**src/rtl/lfsr_ctrl_pkg.sv**
```systemverilog
// Shared types and defaults for the LFSR sequencing controller.
// The FSM state enum, default widths and the all-zero seed substitute.
package lfsr_ctrl_pkg;

    localparam int unsigned DefaultW    = 8;
    localparam int unsigned DefaultCntW = 16;
    localparam logic [7:0]  DefaultZeroSub = 8'h01;

    typedef enum logic [2:0] {
        StIdle,
        StLoad,
        StPause,
        StRun,
        StStep
    } state_e;

endpackage

```
**src/rtl/lfsr_period_mon.sv**
```systemverilog
// Watches the LFSR one cycle after each shift: captures the sequence period on the first
// return to the seed and flags the all-zero lock-up state.
module lfsr_period_mon #(
    parameter int unsigned W     = 8,
    parameter int unsigned CNT_W = 16
) (
    input  logic             clk,
    input  logic             rst,
    input  logic             clr,
    input  logic             lfsr_en,
    input  logic [W-1:0]     lfsr_q,
    input  logic [W-1:0]     seed,
    input  logic [CNT_W-1:0] step_cnt,
    input  logic             step_sat,
    output logic             lock_now,
    output logic [CNT_W-1:0] period,
    output logic             period_valid,
    output logic             lock_err
);

    logic             shifted_q;
    logic [CNT_W-1:0] period_q;
    logic             period_valid_q;
    logic             lock_err_q;
    logic             capture;

    // lfsr_q and step_cnt already reflect the shift while shifted_q is high
    assign lock_now = shifted_q && (lfsr_q == '0);
    assign capture  = shifted_q && !period_valid_q && (lfsr_q == seed) && !step_sat;

    always_ff @(posedge clk) begin
        if (rst) begin
            shifted_q      <= 1'b0;
            period_q       <= '0;
            period_valid_q <= 1'b0;
            lock_err_q     <= 1'b0;
        end else begin
            shifted_q <= lfsr_en;
            if (clr) begin
                period_q       <= '0;
                period_valid_q <= 1'b0;
                lock_err_q     <= 1'b0;
            end else begin
                if (capture) begin
                    period_q       <= step_cnt;
                    period_valid_q <= 1'b1;
                end
                if (lock_now) begin
                    lock_err_q <= 1'b1;
                end
            end
        end
    end

    assign period       = period_q;
    assign period_valid = period_valid_q;
    assign lock_err     = lock_err_q;

endmodule

```
**src/rtl/lfsr_seq_ctrl.sv**
```systemverilog
// Sequencer for the 8-bit Fibonacci LFSR: seed load, run/pause, single-step on the divided
// tick, saturating shift counter, and period / lock-up monitoring.
module lfsr_seq_ctrl
    import lfsr_ctrl_pkg::*;
#(
    parameter int unsigned     W        = DefaultW,
    parameter int unsigned     CNT_W    = DefaultCntW,
    parameter logic [W-1:0]    ZERO_SUB = W'(DefaultZeroSub)
) (
    input  logic             clk,
    input  logic             rst,
    input  logic             tick,
    input  logic             btn_load,
    input  logic             btn_run,
    input  logic             btn_step,
    input  logic [W-1:0]     sw,
    input  logic [W-1:0]     lfsr_q,
    output logic             lfsr_load,
    output logic [W-1:0]     lfsr_seed,
    output logic             lfsr_en,
    output logic             running,
    output logic [CNT_W-1:0] step_cnt,
    output logic [CNT_W-1:0] period,
    output logic             period_valid,
    output logic             lock_err
);

    state_e           state_q, state_d;
    logic [W-1:0]     seed_q;
    logic [CNT_W-1:0] step_cnt_q;
    logic             step_sat;
    logic             lock_now;
    logic             lock_block;
    logic             shift_ok;

    assign step_sat   = &step_cnt_q;
    assign lock_block = lock_err | lock_now;
    // A coinciding load, reset or lock-up suppresses the shift
    assign shift_ok   = tick && !btn_load && !rst && !lock_now;

    always_comb begin
        state_d = state_q;
        lfsr_en = 1'b0;
        case (state_q)
            StIdle: ;
            StLoad: state_d = StPause;
            StPause: begin
                if (!lock_block) begin
                    if (btn_run) begin
                        state_d = StRun;
                    end else if (btn_step) begin
                        state_d = StStep;
                    end
                end
            end
            StRun: begin
                lfsr_en = shift_ok;
                if (lock_now || btn_run) begin
                    state_d = StPause;
                end
            end
            StStep: begin
                lfsr_en = shift_ok;
                if (lock_now || tick) begin
                    state_d = StPause;
                end
            end
            default: state_d = StIdle;
        endcase
        if (btn_load) begin
            state_d = StLoad;
        end
    end

    always_ff @(posedge clk) begin
        if (rst) begin
            state_q    <= StIdle;
            seed_q     <= ZERO_SUB;
            step_cnt_q <= '0;
        end else begin
            state_q <= state_d;
            if (btn_load) begin
                seed_q <= (sw == '0) ? ZERO_SUB : sw;
            end
            if (state_q == StLoad) begin
                step_cnt_q <= '0;
            end else if (lfsr_en && !step_sat) begin
                step_cnt_q <= step_cnt_q + 1'b1;
            end
        end
    end

    lfsr_period_mon #(
        .W     (W),
        .CNT_W (CNT_W)
    ) u_period_mon (
        .clk          (clk),
        .rst          (rst),
        .clr          (state_q == StLoad),
        .lfsr_en      (lfsr_en),
        .lfsr_q       (lfsr_q),
        .seed         (seed_q),
        .step_cnt     (step_cnt_q),
        .step_sat     (step_sat),
        .lock_now     (lock_now),
        .period       (period),
        .period_valid (period_valid),
        .lock_err     (lock_err)
    );

    assign lfsr_load = (state_q == StLoad);
    assign lfsr_seed = seed_q;
    assign running   = (state_q == StRun);
    assign step_cnt  = step_cnt_q;

endmodule

```
**config.mk**
```make
export PLATFORM = asap7
export DESIGN_NAME = lfsr_seq_ctrl
export DESIGN_NICKNAME = d
export VERILOG_FILES = /design/src/rtl/lfsr_ctrl_pkg.sv /design/src/rtl/lfsr_period_mon.sv /design/src/rtl/lfsr_seq_ctrl.sv
export SDC_FILE = /design/constraint.sdc
export NUM_CORES = 1
export LEC_CHECK = 0
export BUFFER_PORTS_ARGS = -buffer_cell BUFx3_ASAP7_75t_R
export CORE_UTILIZATION = 55
export CORNER = TC
export DETAILED_ROUTE_END_ITERATION = 12
export PLACE_DENSITY = 0.82
export SYNTH_ARGS = -nofsm -noshare
export SYNTH_HDL_FRONTEND = slang
export SYNTH_HIERARCHICAL = 1
export SYNTH_MINIMUM_KEEP_SIZE = 0
export SYNTH_SLANG_ARGS = --single-unit
```
**constraint.sdc**
```tcl
# times in ps, capacitances in fF
create_clock -name clk -period 410 [get_ports clk]
set_clock_uncertainty 10 [all_clocks]
set_input_delay 41 -clock clk [delete_from_list [all_inputs] [get_ports clk]]
set_output_delay 41 -clock clk [all_outputs]
set_load 3 [all_outputs]
```
# [Word level (Yosys, flattened, before mapping)]
# Cells that the tools add are included.
[totals] regBits=46 inputBits=22 output_inout_bits=45 wordCells=58
[op_classes] addsub=1 n_eq_ne=14 muxes=9 bitwise_logic=2 n_reduce_logical=24
[ops] cell="adder 16 x 1 -> 16 bit, second input constant" n=1
[ops] cell="zero test 8 bit" n=2
[ops] cell="AND reduction 16 bit" n=1
[ops] cell="2-to-1 mux 3 bit" n=5
[ops] cell="one-hot mux 3 bit (5 select lines)" n=1
[ops] cell="AND reduction 5 bit" n=2
[ops] cell="!= test 3 bit, second input constant" n=3
[ops] cell="equality test 8 bit" n=1
[ops] cell="logical AND 1 bit" n=8
[ops] cell="2-to-1 mux 8 bit" n=1
[ops] cell="equality test 3 x 2 -> 1 bit, second input constant" n=2
[ops] cell="!= test 2 bit, second input constant" n=3
[ops] cell="OR reduction 2 bit" n=3
[ops] cell="zero test 1 bit" n=5
[ops] cell="!= test 4 bit, second input constant" n=1
[ops] cell="equality test 3 x 1 -> 1 bit, second input constant" n=1
[ops] cell="equality test 3 bit, second input constant" n=1
[ops] cell="zero test 3 bit" n=1
[ops] cell="!= test 3 x 2 -> 1 bit, second input constant" n=1
[ops] cell="logical OR 1 bit" n=2
[ops] cell="2-to-1 mux 1 bit" n=2
[ops] cell="!= test 2 x 1 -> 1 bit, second input constant" n=1
[ops] cell="NOT 1 bit" n=1
[ops] cell="bitwise OR 1 bit" n=1

# [Longest topological paths before layout]
# Gate-level depths: netlist (run 1).
[logic_depth] word_depth=6 depth_mapped=9 mapped_depth_nobuf=8

# [Hierarchy]
# Netlist (run 1), hierarchy kept.
[by_module_without_submodules] module="lfsr_seq_ctrl" n_inst=1 cells_each=180 area_per_inst_um2=21.360 seq_area_each_um2=7.873
[by_module_without_submodules] module="lfsr_period_mon" n_inst=1 cells_each=113 area_per_inst_um2=15.776 seq_area_each_um2=5.540

# [Worst setup path before layout (run 1)]
# No wires, ideal clock.
[synth_timing] kind="flip-flop to flip-flop" start="register step_cnt_q[1] (netlist: step_cnt[1])" end="register u_period_mon.period_q[11] (netlist: u_period_mon/period[11])" setup_time_ps=17.1 arrival_ps=336.3 path_slack_ps=46.6 path_stages_with_launch=10 n_path_buf=1 synth_period_minus_slack_ps=363.4 cell_sequence="DFFHQNx1 OR4x1 OR5x1 OR2x2 INVx1 NOR2x1 AND5x2 BUFx6f AOI211x1 AO21x2"
[synth_via] elab_chain_cells=3
[synth_rtl] element="start, declared" line="lfsr_seq_ctrl.sv:30" rtl="logic [CNT_W-1:0] step_cnt_q;"
[synth_rtl] element="start signal, assigned" line="lfsr_seq_ctrl.sv:88" rtl="step_cnt_q <= step_cnt_q + 1'b1;"
[synth_rtl] element="AND reduction 16 bit" line="lfsr_seq_ctrl.sv:36" rtl="assign step_sat = &step_cnt_q;"
[synth_rtl] element="named net step_sat" line="lfsr_seq_ctrl.sv:31" rtl="logic step_sat;"
[synth_rtl] element="zero test 1 bit" line="lfsr_period_mon.sv:29" rtl="assign capture = shifted_q && !period_valid_q && (lfsr_q == seed) && !step_sat;"
[synth_rtl] element="logical AND 1 bit" line="lfsr_period_mon.sv:29"
[synth_rtl] element="end signal, assigned" line="lfsr_period_mon.sv:45" rtl="period_q <= step_cnt;"
[synth_rtl] element="end, declared" line="lfsr_period_mon.sv:22" rtl="logic [CNT_W-1:0] period_q;"
# The timed path passes the listed nets, and every way through them passes these cells.
# A chain may end at the register's enable or synchronous reset.

# [Final worst setup path (run 1)]
[layout_timing] start="register step_cnt_q[0] (netlist: step_cnt[0])" end="register u_period_mon.period_q[11] (netlist: u_period_mon/period[11])"
# The elaborated chain is that of the path after synthesis.

==> impl_results.md, run 1 <==
- Tmin final: 405 ps
- Largest net degree at the start of global routing: 21
- First-pass GRT wire length: 1170 µm
- Mapped Cells: 293
- Startpoint types: flip-flop
- Area added between synthesis and finish: 21.3%
- Wire length per cell: 1.64 µm
- Hold WS: 4.25 ps
- Final wirelength: 697 µm
- Yosys top cell by area: DFFHQNx1
- YS warnings: 33
- Status: complete, no violations
- CP max stage delay: 74 ps
- Synth top area share: 36.1%
- Non-Filler Cell Area, Final: 45.0 µm²
- Netlist cell types: 31
- Pre-antenna DRT Iters: 3
- Critical Path Sink Type: flip-flop
- CP Cell Sequence: OR4x1 -> OR5x1 -> OR2x2 -> INVx1 -> NOR2x1 -> AND5x2 -> AND2x4 -> AO21x2
- Buffer and inverter count on the worst path: 1
- Dpl cells: 408
- Antenna viol nets, final: 0
- RSZ-0062 raised after global routing: false
- Final Setup Violations: 0
- Gp weighted congestion: 0.518
- Final hold violation count: 0
- Synth Cell Area: 37.1 µm²
- Total global-route track usage: 8.75%
- Comb pwr share: 12.4%
- CTS resizes: 0
- Final Util: 68.2%
- Crit share post-route: 98.8%
- Core Rows: 30
- CTS H-tree depth: 2
- Hold Crit Class: input pin to flip-flop
- Syn_nets: 315
- Switching Share: 25.0%
- Die height: 10.2 µm
- DR iter-0 viols: 70
- Cell family with most CP delay: simple AND/OR/NAND/NOR gates
- Pwr Density: 5330 mW/mm²
- Sink Count: 46
- Post-CTS setup buffer count: 0
- Sequential power share: 56.2%
- CTS tree: built
- Clock Latency Late Sink: 58 ps
- Die Footprint: 104 µm²
- CTS max path bufs: 2
- Post-route insts no fill: 426
- Sequential share of the synthesized area: 36.1%
- Share of cells above drive strength 1: 41.3%
- Port Buffers: 66
- Synth area leaders: DFFHQNx1 36%, AOI211x1 8.5%, INVx1 7.1%
- Max_cap viols: 0
- WP data arrival: 451 ps
- # IOs: 67
- Internal: 0.180 mW
- Critical path type: flip-flop to flip-flop
- DR vias: 2751
- Total global routing overflow: 0
- Worst EP required: 456 ps
- Worst relative slew slack: 59.4%
- Core area: 66.0 µm²
- Dpl cell area: 43.5 µm²
- Synth Register Bits: 46
- VDD IR-drop max: 0.00160 V
- Syn Area/Cell: 0.127 µm²
- Initial core utilization: 56.2%
- Leak: 43.6 nW
- Slew Limit Fails: 0
- Worst-Margin Slew: 130 ps
- Vias in the first global route: 2681
- Crit-path max FO: 17
- Power share of the clock group: 31.5%
- Drt drc: 0
- FMAX: 2470 MHz
- P_sw: 0.0600 mW
- Die W: 10.2 µm
- Nets: 388
- Setup_tns: 0 ps
- Vias/cell: 6.46
- CP max-delay cell: DFFHQNx1
- Post-detail-place hpwl: 536 µm
- Root Driver: BUFx2
- Fill count: 367
- # diodes: 0
- Clock-pin slew on the worst setup and hold paths: 45 ps
- CTS buffer count: 5
-- metrics by stage --
stage | total power, mW | setup slack, ps
floorplan | 0.160 | 46.6
global placement | 0.169 | 26.6
detailed placement | 0.169 | 22.0
CTS | 0.240 | 11.6
global route | 0.245 | 1.53
finish | 0.240 | 5.01
-- flip-flops by register name (all words and copies together) (netlist names) --
register                   count
step_cnt                      16
u_period_mon/period           16
lfsr_seed                      8
state_q                        3
u_period_mon/lock_err          1
u_period_mon/period_valid      1
u_period_mon/shifted_q         1
-- worst paths after layout --
| kind | start | to | slack (ps) | depth (start not counted) |
|---|---|---|---|---|
| min | rst | state_q[0]$_SDFFE_PP0P_ | 4 | 3 |
| max reg2reg | step_cnt[0]$_SDFFE_PP0P_ | u_period_mon/period[11]$_SDFFE_PP0P_ | 5 | 8 |
| min reg2reg | lfsr_seed[0]$_SDFFE_PP1P_ | lfsr_seed[0]$_SDFFE_PP1P_ | 54 | 2 |
| max | step_cnt[0]$_SDFFE_PP0P_ | u_period_mon/period[11]$_SDFFE_PP0P_ | 5 | 8 |
-- per-layer routing --
| layer | wire (µm) | up-vias | track usage, % |
|---|---|---|---|
| M1 | - | 1122 | - |
| M2 | 251 | 1442 | 18.2 |
| M3 | 336 | 147 | 17.2 |
| M4 | 73 | 40 | 3.89 |
| M5 | 36 | 0 | 3.50 |
| M6 | 0 | 0 | 0 |
| M7 | 0 | - | 0 |
-- power by group through the flow --
stage / sequential, mW / combinational (mW) / clock (mW)
after detailed placement: 0.141 / 0.0281 / 0
after global placement: 0.141 / 0.0279 / 0
final: 0.135 / 0.0296 / 0.0756
after global routing: 0.135 / 0.0311 / 0.0789
after CTS: 0.135 / 0.0298 / 0.0752
after floorplan: 0.141 / 0.0193 / 0
-- cell usage after synthesis, drive strengths merged --
| master | number |
|---|---|
| BUF | 12 |
| NOR2 | 8 |
| AND4 | 2 |
| NAND3 | 1 |
| NAND2 | 13 |
| AO21 | 28 |
| OR3 | 8 |
| XNOR2 | 9 |
| AO31 | 2 |
| AOI21 | 2 |
| OR4 | 14 |
| AND2 | 23 |
| OR2 | 3 |
| OA211 | 8 |
| NOR3 | 1 |
| AND3 | 17 |
| OR5 | 1 |
| OA221 | 1 |
| AOI211 | 18 |
| OA21 | 10 |
| INV | 60 |
| AND5 | 6 |
| DFFHQN | 46 |
-- final cells by class --
| type | instances | area [µm²] | area share (%) |
|---|---|---|---|
| Timing Repair Buffer | 78 | 6.66 | 14.8 |
| Tap cell | 60 | 1.75 | 3.88 |
| Clock buffer | 7 | 0.773 | 1.72 |
| Inverter | 60 | 2.62 | 5.83 |
| Sequential cell | 46 | 13.4 | 29.8 |
| Multi-Input combinational cell | 175 | 19.8 | 44.0 |
-- timing repair --
action                                  4_1_cts  5_1_grt
endpoints found under the setup margin        0        0
endpoints found under the hold margin         9        0
hold buffers                                 11        0
-- placed cells by master, fill, tap and decap left out, types with 2 or more instances in the layout --
| master | count |
|---|---|
| BUFx3 | 67 |
| INVx1 | 60 |
| DFFHQNx1 | 46 |
| AND2x2 | 22 |
| AO21x1 | 18 |
| AOI211x1 | 18 |
| BUFx2 | 16 |
| AND3x1 | 15 |
| OR4x1 | 13 |
| NAND2x1 | 13 |
| OA21x2 | 10 |
| AO21x2 | 10 |
| OR3x1 | 8 |
| NOR2x1 | 8 |
| OA211x2 | 8 |
| XNOR2x1 | 6 |
| AND5x1 | 4 |
| OR2x2 | 3 |
| XNOR2x2 | 3 |
| AOI21x1 | 2 |
| AND4x1 | 2 |
| AO31x2 | 2 |
| AND3x2 | 2 |
| BUFx10 | 2 |
| AND5x2 | 2 |
-- worst reg2reg max path: stages (launching register included) --
cell and delay [ps]:
DFFHQNx1 74, OR4x1 55, OR5x1 63, OR2x2 32
INVx1 18, NOR2x1 15, AND5x2 55, AND2x4 49
AO21x2 31
-- kinds of logic (layout without fill, tap and decap cells) --
group / Yosys count / after routing / synth area share (%)
flops: 46 / 46 / 36.1
compound gates: 69 / 69 / 23.2
buf+inv: 72 / 145 / 10.5
simple gates: 97 / 97 / 26.0
xor+xnor: 9 / 9 / 4.12
(Power assumes the default switching activity.)
==> run 2: changes to the inputs <==
--- a/config.mk
+++ b/config.mk
@@ -6,10 +6,12 @@
 export NUM_CORES = 1
 export LEC_CHECK = 0
 export BUFFER_PORTS_ARGS = -buffer_cell BUFx3_ASAP7_75t_R
+export CORE_ASPECT_RATIO = 1.25
 export CORE_UTILIZATION = 55
 export CORNER = TC
 export DETAILED_ROUTE_END_ITERATION = 12
 export PLACE_DENSITY = 0.82
+export RECOVER_POWER = 50
 export SYNTH_ARGS = -nofsm -noshare
 export SYNTH_HDL_FRONTEND = slang
 export SYNTH_HIERARCHICAL = 1
==> run 2 against run 1 <==
Against the previous run: maximum frequency shrank 0.47%; first-iteration DRC count shrank 43%; routed wire length shrank 1.6%; setup slack lost 1.9 ps; sequential power is essentially flat; combinational power shrank 2%; via count shrank 1.4%; design area shrank 0.45%; critical path type unchanged; critical endpoint is now u_period_mon/period[2]$_SDFFE_PP0P_; largest cell class unchanged; largest power group unchanged.
==> impl_results.md, run 2 (synthesized netlist as in run 1, its figures left out) <==
- CTS resizes: 0
- Wire length per cell: 1.58 µm
- Clock-pin slew on the worst setup and hold paths: 42 ps
- CP Cell Sequence: OR4x1 -> OR5x1 -> OR2x2 -> INVx1 -> NOR2x1 -> AND5x2 -> AND2x4 -> AO21x2
- Reg2Reg Depth: 8
- Worst relative slew slack: 58.3%
- Core area: 65.0 µm²
- Hold path start: rst
- Non-Filler Cell Area, Final: 44.8 µm²
- RR Startpoint: step_cnt[0]$_SDFFE_PP0P_
- Largest net degree at the start of global routing: 21
- Dpl cell area: 43.6 µm²
- Hold depth: 3
- Crit. path cell count: 8
- DR iter-0 viols: 40
- Final hold violation count: 0
- Clock Latency Late Sink: 58 ps
- Pre-antenna DRT Iters: 3
- Area added between synthesis and finish: 20.7%
- WP data arrival: 454 ps
- Vias in the first global route: 2654
- Hold Crit Class: input pin to flip-flop
- Vias/cell: 6.26
- Drt drc: 0
- Port Buffers: 66
- Core Rows: 33
- Cell family with most CP delay: simple AND/OR/NAND/NOR gates
- Startpoint types: flip-flop
- CTS buffer count: 5
- Worst-Margin Slew: 133 ps
- Die W: 9.35 µm
- CP max-delay cell: DFFHQNx1
- Hold Crit Endpoint: state_q[0]$_SDFFE_PP0P_
- Final Setup Violations: 0
- Total global-route track usage: 8.43%
- Most common cell after layout, fill and taps aside: INVx1
- Reg-to-reg setup timing slack: 3 ps
- Slew Limit Fails: 0
- Total global routing overflow: 0
- Reg2Reg Capture Point: u_period_mon/period[2]$_SDFFE_PP0P_
- FMAX: 2460 MHz
- Final wirelength: 686 µm
- Sequential cell area: 13.4 µm²
- Max_cap viols: 0
- VDD IR-drop max: 0.00145 V
- Most frequent cells in the layout: 60 x INVx1, 47 x BUFx2, 46 x DFFHQNx1
- Setup_tns: 0 ps
- Buffer and inverter count on the worst path: 1
- First-pass GRT wire length: 1160 µm
- Gp weighted congestion: 0.522
- # diodes: 0
- Worst EP required: 457 ps
- Antenna viol nets, final: 0
- Pwr Density: 5390 mW/mm²
- Die height: 11.2 µm
- Die Footprint: 105 µm²
- DR vias: 2712
- Leak: 41.8 nW
- CTS tree: built
- Sink Count: 46
- Critical Path Sink Type: flip-flop
- Post-detail-place hpwl: 532 µm
- CTS max path bufs: 2
- Multi-input gate area: 19.8 µm²
- Crit share post-route: 99.2%
- Fill count: 380
- Root Driver: BUFx2
- CTS H-tree depth: 2
- # IOs: 67
- Nets: 388
- CTS Hold Bufs: 11
- Critical path type: flip-flop to flip-flop
- Crit-path max FO: 17
- CP max stage delay: 74 ps
- Initial core utilization: 57.2%
- Status: complete, no violations
- Tmin final: 407 ps
- Post-CTS setup buffer count: 0
- RSZ-0062 raised after global routing: false
- Share of cells above drive strength 1: 41.4%
- Worst Setup SP: step_cnt[0]$_SDFFE_PP0P_
[run 2: changes by cell type in the layout (fill, tap and decap cells not counted), sizes merged]
cell / before / now
INV: 60 / 61
[run 2: how the worst max path moves through the flow]
stage | to | slack [ps]
floorplan | u_period_mon/period[11]$_SDFFE_PP0P_ | 47
global placement | u_period_mon/period[2]$_SDFFE_PP0P_ | 23
detailed placement | u_period_mon/period[2]$_SDFFE_PP0P_ | 17
CTS | u_period_mon/period[2]$_SDFFE_PP0P_ | 11
global route | u_period_mon/period[0]$_SDFFE_PP0P_ | 0.3
finish | u_period_mon/period[2]$_SDFFE_PP0P_ | 3
[run 2: where the power goes]
part           leakage, nW  internal [mW]  total, mW  switching (mW)
clock network         1.03         0.0339     0.0781          0.0442
registers             10.1          0.133      0.135         0.00153
logic                 30.6         0.0131     0.0289          0.0158
total                 41.8          0.180      0.242          0.0615
[run 2: layout make-up]
| cell class | count | share of cell area (%) |
|---|---|---|
| clock buffer | 7 | 1.72 |
| clock inverter | 1 | 0.163 |
| inverter | 60 | 5.85 |
| multi-input combinational | 175 | 44.2 |
| sequential | 46 | 29.9 |
| tap | 66 | 4.29 |
| timing repair buffer | 78 | 13.9 |
[run 2: through the flow]
step           hold WS (ps)  util, %  total power, mW  setup slack (ps)  cells
3_5_place_dp           50.7     67.2            0.169              17.3    414
5_1_grt              0.0528     69.0            0.248             0.303    433
3_3_place_gp           50.7     67.2            0.169              23.3    414
6_report               3.04     69.0            0.242              3.09    433
4_1_cts                2.21     69.7            0.243              10.7    433
2_1_floorplan          27.5        -            0.160              46.6    293
[run 2: worst register-to-register path: cells and delay by family, from the launching register on]
family / cells / stage delay [ps]
AOI/OAI and AO/OA: 1 / 33
buffers and inverters: 1 / 16
DFF: 1 / 74
and+or+nand+nor: 6 / 276
[run 2: layer usage]
| layer | part of all wire (%) | wire, µm | global-route usage [%] | vias up |
|---|---|---|---|---|
| M7 | 0 | 0 | 0 | - |
| M5 | 3.8 | 26 | 2.91 | 0 |
| M1 | - | - | - | 1124 |
| M4 | 9.9 | 68 | 3.83 | 34 |
| M3 | 50 | 343 | 17.6 | 148 |
| M6 | 0 | 0 | 0 | 0 |
| M2 | 36 | 248 | 16.7 | 1406 |
==> run 3: changes to the inputs <==
--- a/config.mk
+++ b/config.mk
@@ -7,13 +7,12 @@
 export LEC_CHECK = 0
 export BUFFER_PORTS_ARGS = -buffer_cell BUFx3_ASAP7_75t_R
 export CORE_ASPECT_RATIO = 1.25
-export CORE_UTILIZATION = 55
+export CORE_UTILIZATION = 54
 export CORNER = TC
 export DETAILED_ROUTE_END_ITERATION = 12
-export PLACE_DENSITY = 0.82
+export PLACE_DENSITY = 0.81
 export RECOVER_POWER = 50
+export SKIP_CTS_REPAIR_TIMING = 1
 export SYNTH_ARGS = -nofsm -noshare
 export SYNTH_HDL_FRONTEND = slang
-export SYNTH_HIERARCHICAL = 1
-export SYNTH_MINIMUM_KEEP_SIZE = 0
 export SYNTH_SLANG_ARGS = --single-unit
==> run 3 against run 2 <==
Against the previous run: critical path depth is 3 lower; worst hold slack worse by 1.1 ps; register-to-register slack better by 57 ps; sequential cell count stayed put; synthesized cell count is 1.4% lower; critical path type is now flip-flop to output pin; critical endpoint is now lfsr_en; largest power group unchanged; highest routed layer unchanged.
==> impl_results.md, run 3 <==
- Status: complete, no violations
- Largest net degree at the start of global routing: 36
- Synth async-reset ratio: 0%
- Final Setup Violations: 0
- Core Rows: 33
- Die height: 11.1 µm
- Yosys top cell by area: DFFHQNx1
- Clock-pin slew on the worst setup and hold paths: 42 ps
- First-pass GRT wire length: 1160 µm
- Synth top area share: 37.5%
- Most common cell after layout, fill and taps aside: INVx1
- Share of cells above drive strength 1: 39.5%
- Max_cap viols: 0
- Core area: 64.5 µm²
- Die W: 9.28 µm
- Port Buffers: 66
- Root Driver: BUFx2
- Die Footprint: 103 µm²
- Area added between synthesis and finish: 18.1%
- CP max stage delay: 78 ps
- Sink Count: 46
- Final wirelength: 702 µm
- M2 usage: 15.6%
- DR vias: 2664
- CTS tree: built
- Total global routing overflow: 0
- FMAX: 2690 MHz
- Vias in the first global route: 2715
- Fill count: 393
- Final hold violation count: 0
- Buffer and inverter count on the worst path: 3
- Vias/cell: 6.42
- Netlist cell types: 33
- Sequential share of the synthesized area: 37.5%
- CTS max path bufs: 2
- M4 routed WL: 67 µm
- Most frequent cell after synthesis: INVx1
- GR Util M3: 18.7%
- Worst relative slew slack: 72.1%
- Synth Register Bits: 46
- Synth area leaders: DFFHQNx1 37%, OA211x2 8.5%, INVx1 7.6%
- YS warnings: 1
- Syn_nets: 311
- Wire length per cell: 1.69 µm
- Drt drc: 0
- Pwr Density: 5710 mW/mm²
- Gp weighted congestion: 0.549
- Most frequent cells in the layout: 61 x INVx1, 46 x DFFHQNx1, 42 x BUFx2
- Pre-antenna DRT Iters: 4
- Slew Limit Fails: 0
- Leak: 40.0 nW
- Busiest grt layer: M3
- WP data arrival: 321 ps
- Clock Latency Late Sink: 57 ps
- Post-synth top flop: DFFHQNx1
- RSZ-0062 raised after global routing: false
- M2 wire length: 246 µm
- VDD IR-drop max: 0.00140 V
- Mapped Cells: 289
- Hold Crit Class: input pin to flip-flop
- Total global-route track usage: 8.54%
- Post-detail-place hpwl: 542 µm
- Nets: 370
- Crit share post-route: 90.8%
- CTS H-tree depth: 2
- Synth Cell Area: 35.8 µm²
- CTS buffer count: 5
- Tmin final: 372 ps
- Crit-path max FO: 17
- Startpoint types: flip-flop
- M3 routed WL: 358 µm
- Final Util: 65.6%
- Worst EP required: 359 ps
- Critical path type: flip-flop to output pin
- Antenna viol nets, final: 0
- Initial core utilization: 55.5%
- Setup_tns: 0 ps
- Critical Path Sink Type: output pin
- CP Cell Sequence: INVx1 -> OR3x1 -> AO211x2 -> INVx2 -> BUFx3
- Syn Area/Cell: 0.124 µm²
- # IOs: 67
- List of most frequent post-synthesis cells: 62 x INVx1, 46 x DFFHQNx1, 27 x AO21x1
- Cell family with most CP delay: buffers and inverters
- CP max-delay cell: DFFHQNx1
- GRT M4 Usage: 4.07%
- DR iter-0 viols: 57
- # diodes: 0
- Worst-Margin Slew: 89.4 ps
run 3: cell count changes after synthesis, moves of 4 or more:
cell / delta
AO21x2: -10
XOR2x2: +8
OR3x1: +6
XNOR2x1: -6
AO21x1: +9
AND2x2: -15
OR4x1: -5
OA21x2: -4
AOI211x1: -17
AND3x1: -4
OA211x2: +18
run 3: per-stage QoR:
| step | cells | area (µm²) | total power, mW | setup WS [ps] | hold WS [ps] |
|---|---|---|---|---|---|
| after global placement | 407 | 41.9 | 0.170 | 67.0 | 48.2 |
| after CTS | 415 | 42.8 | 0.242 | 3.50 | 1.09 |
| after detailed placement | 407 | 41.9 | 0.170 | 60.5 | 48.6 |
| final | 415 | 42.3 | 0.242 | 37.7 | 1.98 |
| after floorplan | 289 | 35.8 | 0.161 | 103 | 45.0 |
| after global routing | 415 | 42.3 | 0.246 | 26.0 | 1.26 |
run 3: kinds of logic after synthesis:
group	share of synthesized area, %
buffers and inverters	12.1
DFF	37.5
and+or+nand+nor	24.6
AOI/OAI and AO/OA	22.2
xor gates and xnor gates	3.58
run 3: worst reg2reg max path: cells and delay by family (launching register included):
kind	cells	stage delay, ps
compound gates	1	44
flops	1	74
simple gates	4	210
run 3: area by class of cell:
type	instances	area, µm²	area share (%)
clock buffer	7	0.773	1.83
timing repair buffer	67	5.32	12.6
inverter	62	2.73	6.45
clock inverter	1	0.0729	0.172
multi-input combinational	166	18.0	42.7
tap	66	1.92	4.55
sequential	46	13.4	31.7
run 3: worst paths after layout:
check	cells after the start	from	slack (ps)	endpoint
setup / recovery	5	state_q[2]$_SDFFE_PP0P_	38	lfsr_en
hold / removal	3	rst	2	lfsr_seed[0]$_SDFFE_PP1P_
setup reg to reg	5	step_cnt[7]$_SDFFE_PP0P_	60	u_period_mon.period[8]$_SDFFE_PP0P_
hold reg to reg	1	u_period_mon.period_valid$_SDFFE_PP0P_	46	u_period_mon.period_valid$_SDFFE_PP0P_
run 3: per-layer routing:
layer	up-vias	part of all wire, %
M3	143	51
M4	34	9.5
M1	1101	-
M5	0	4.3
M7	-	0
M6	0	0
M2	1386	35
run 3: power breakdown:
group	leakage (nW)	internal [mW]	switching, mW
combinational	28.9	0.0144	0.0137
sequential	10.1	0.133	0.00207
clock	1.03	0.0339	0.0440
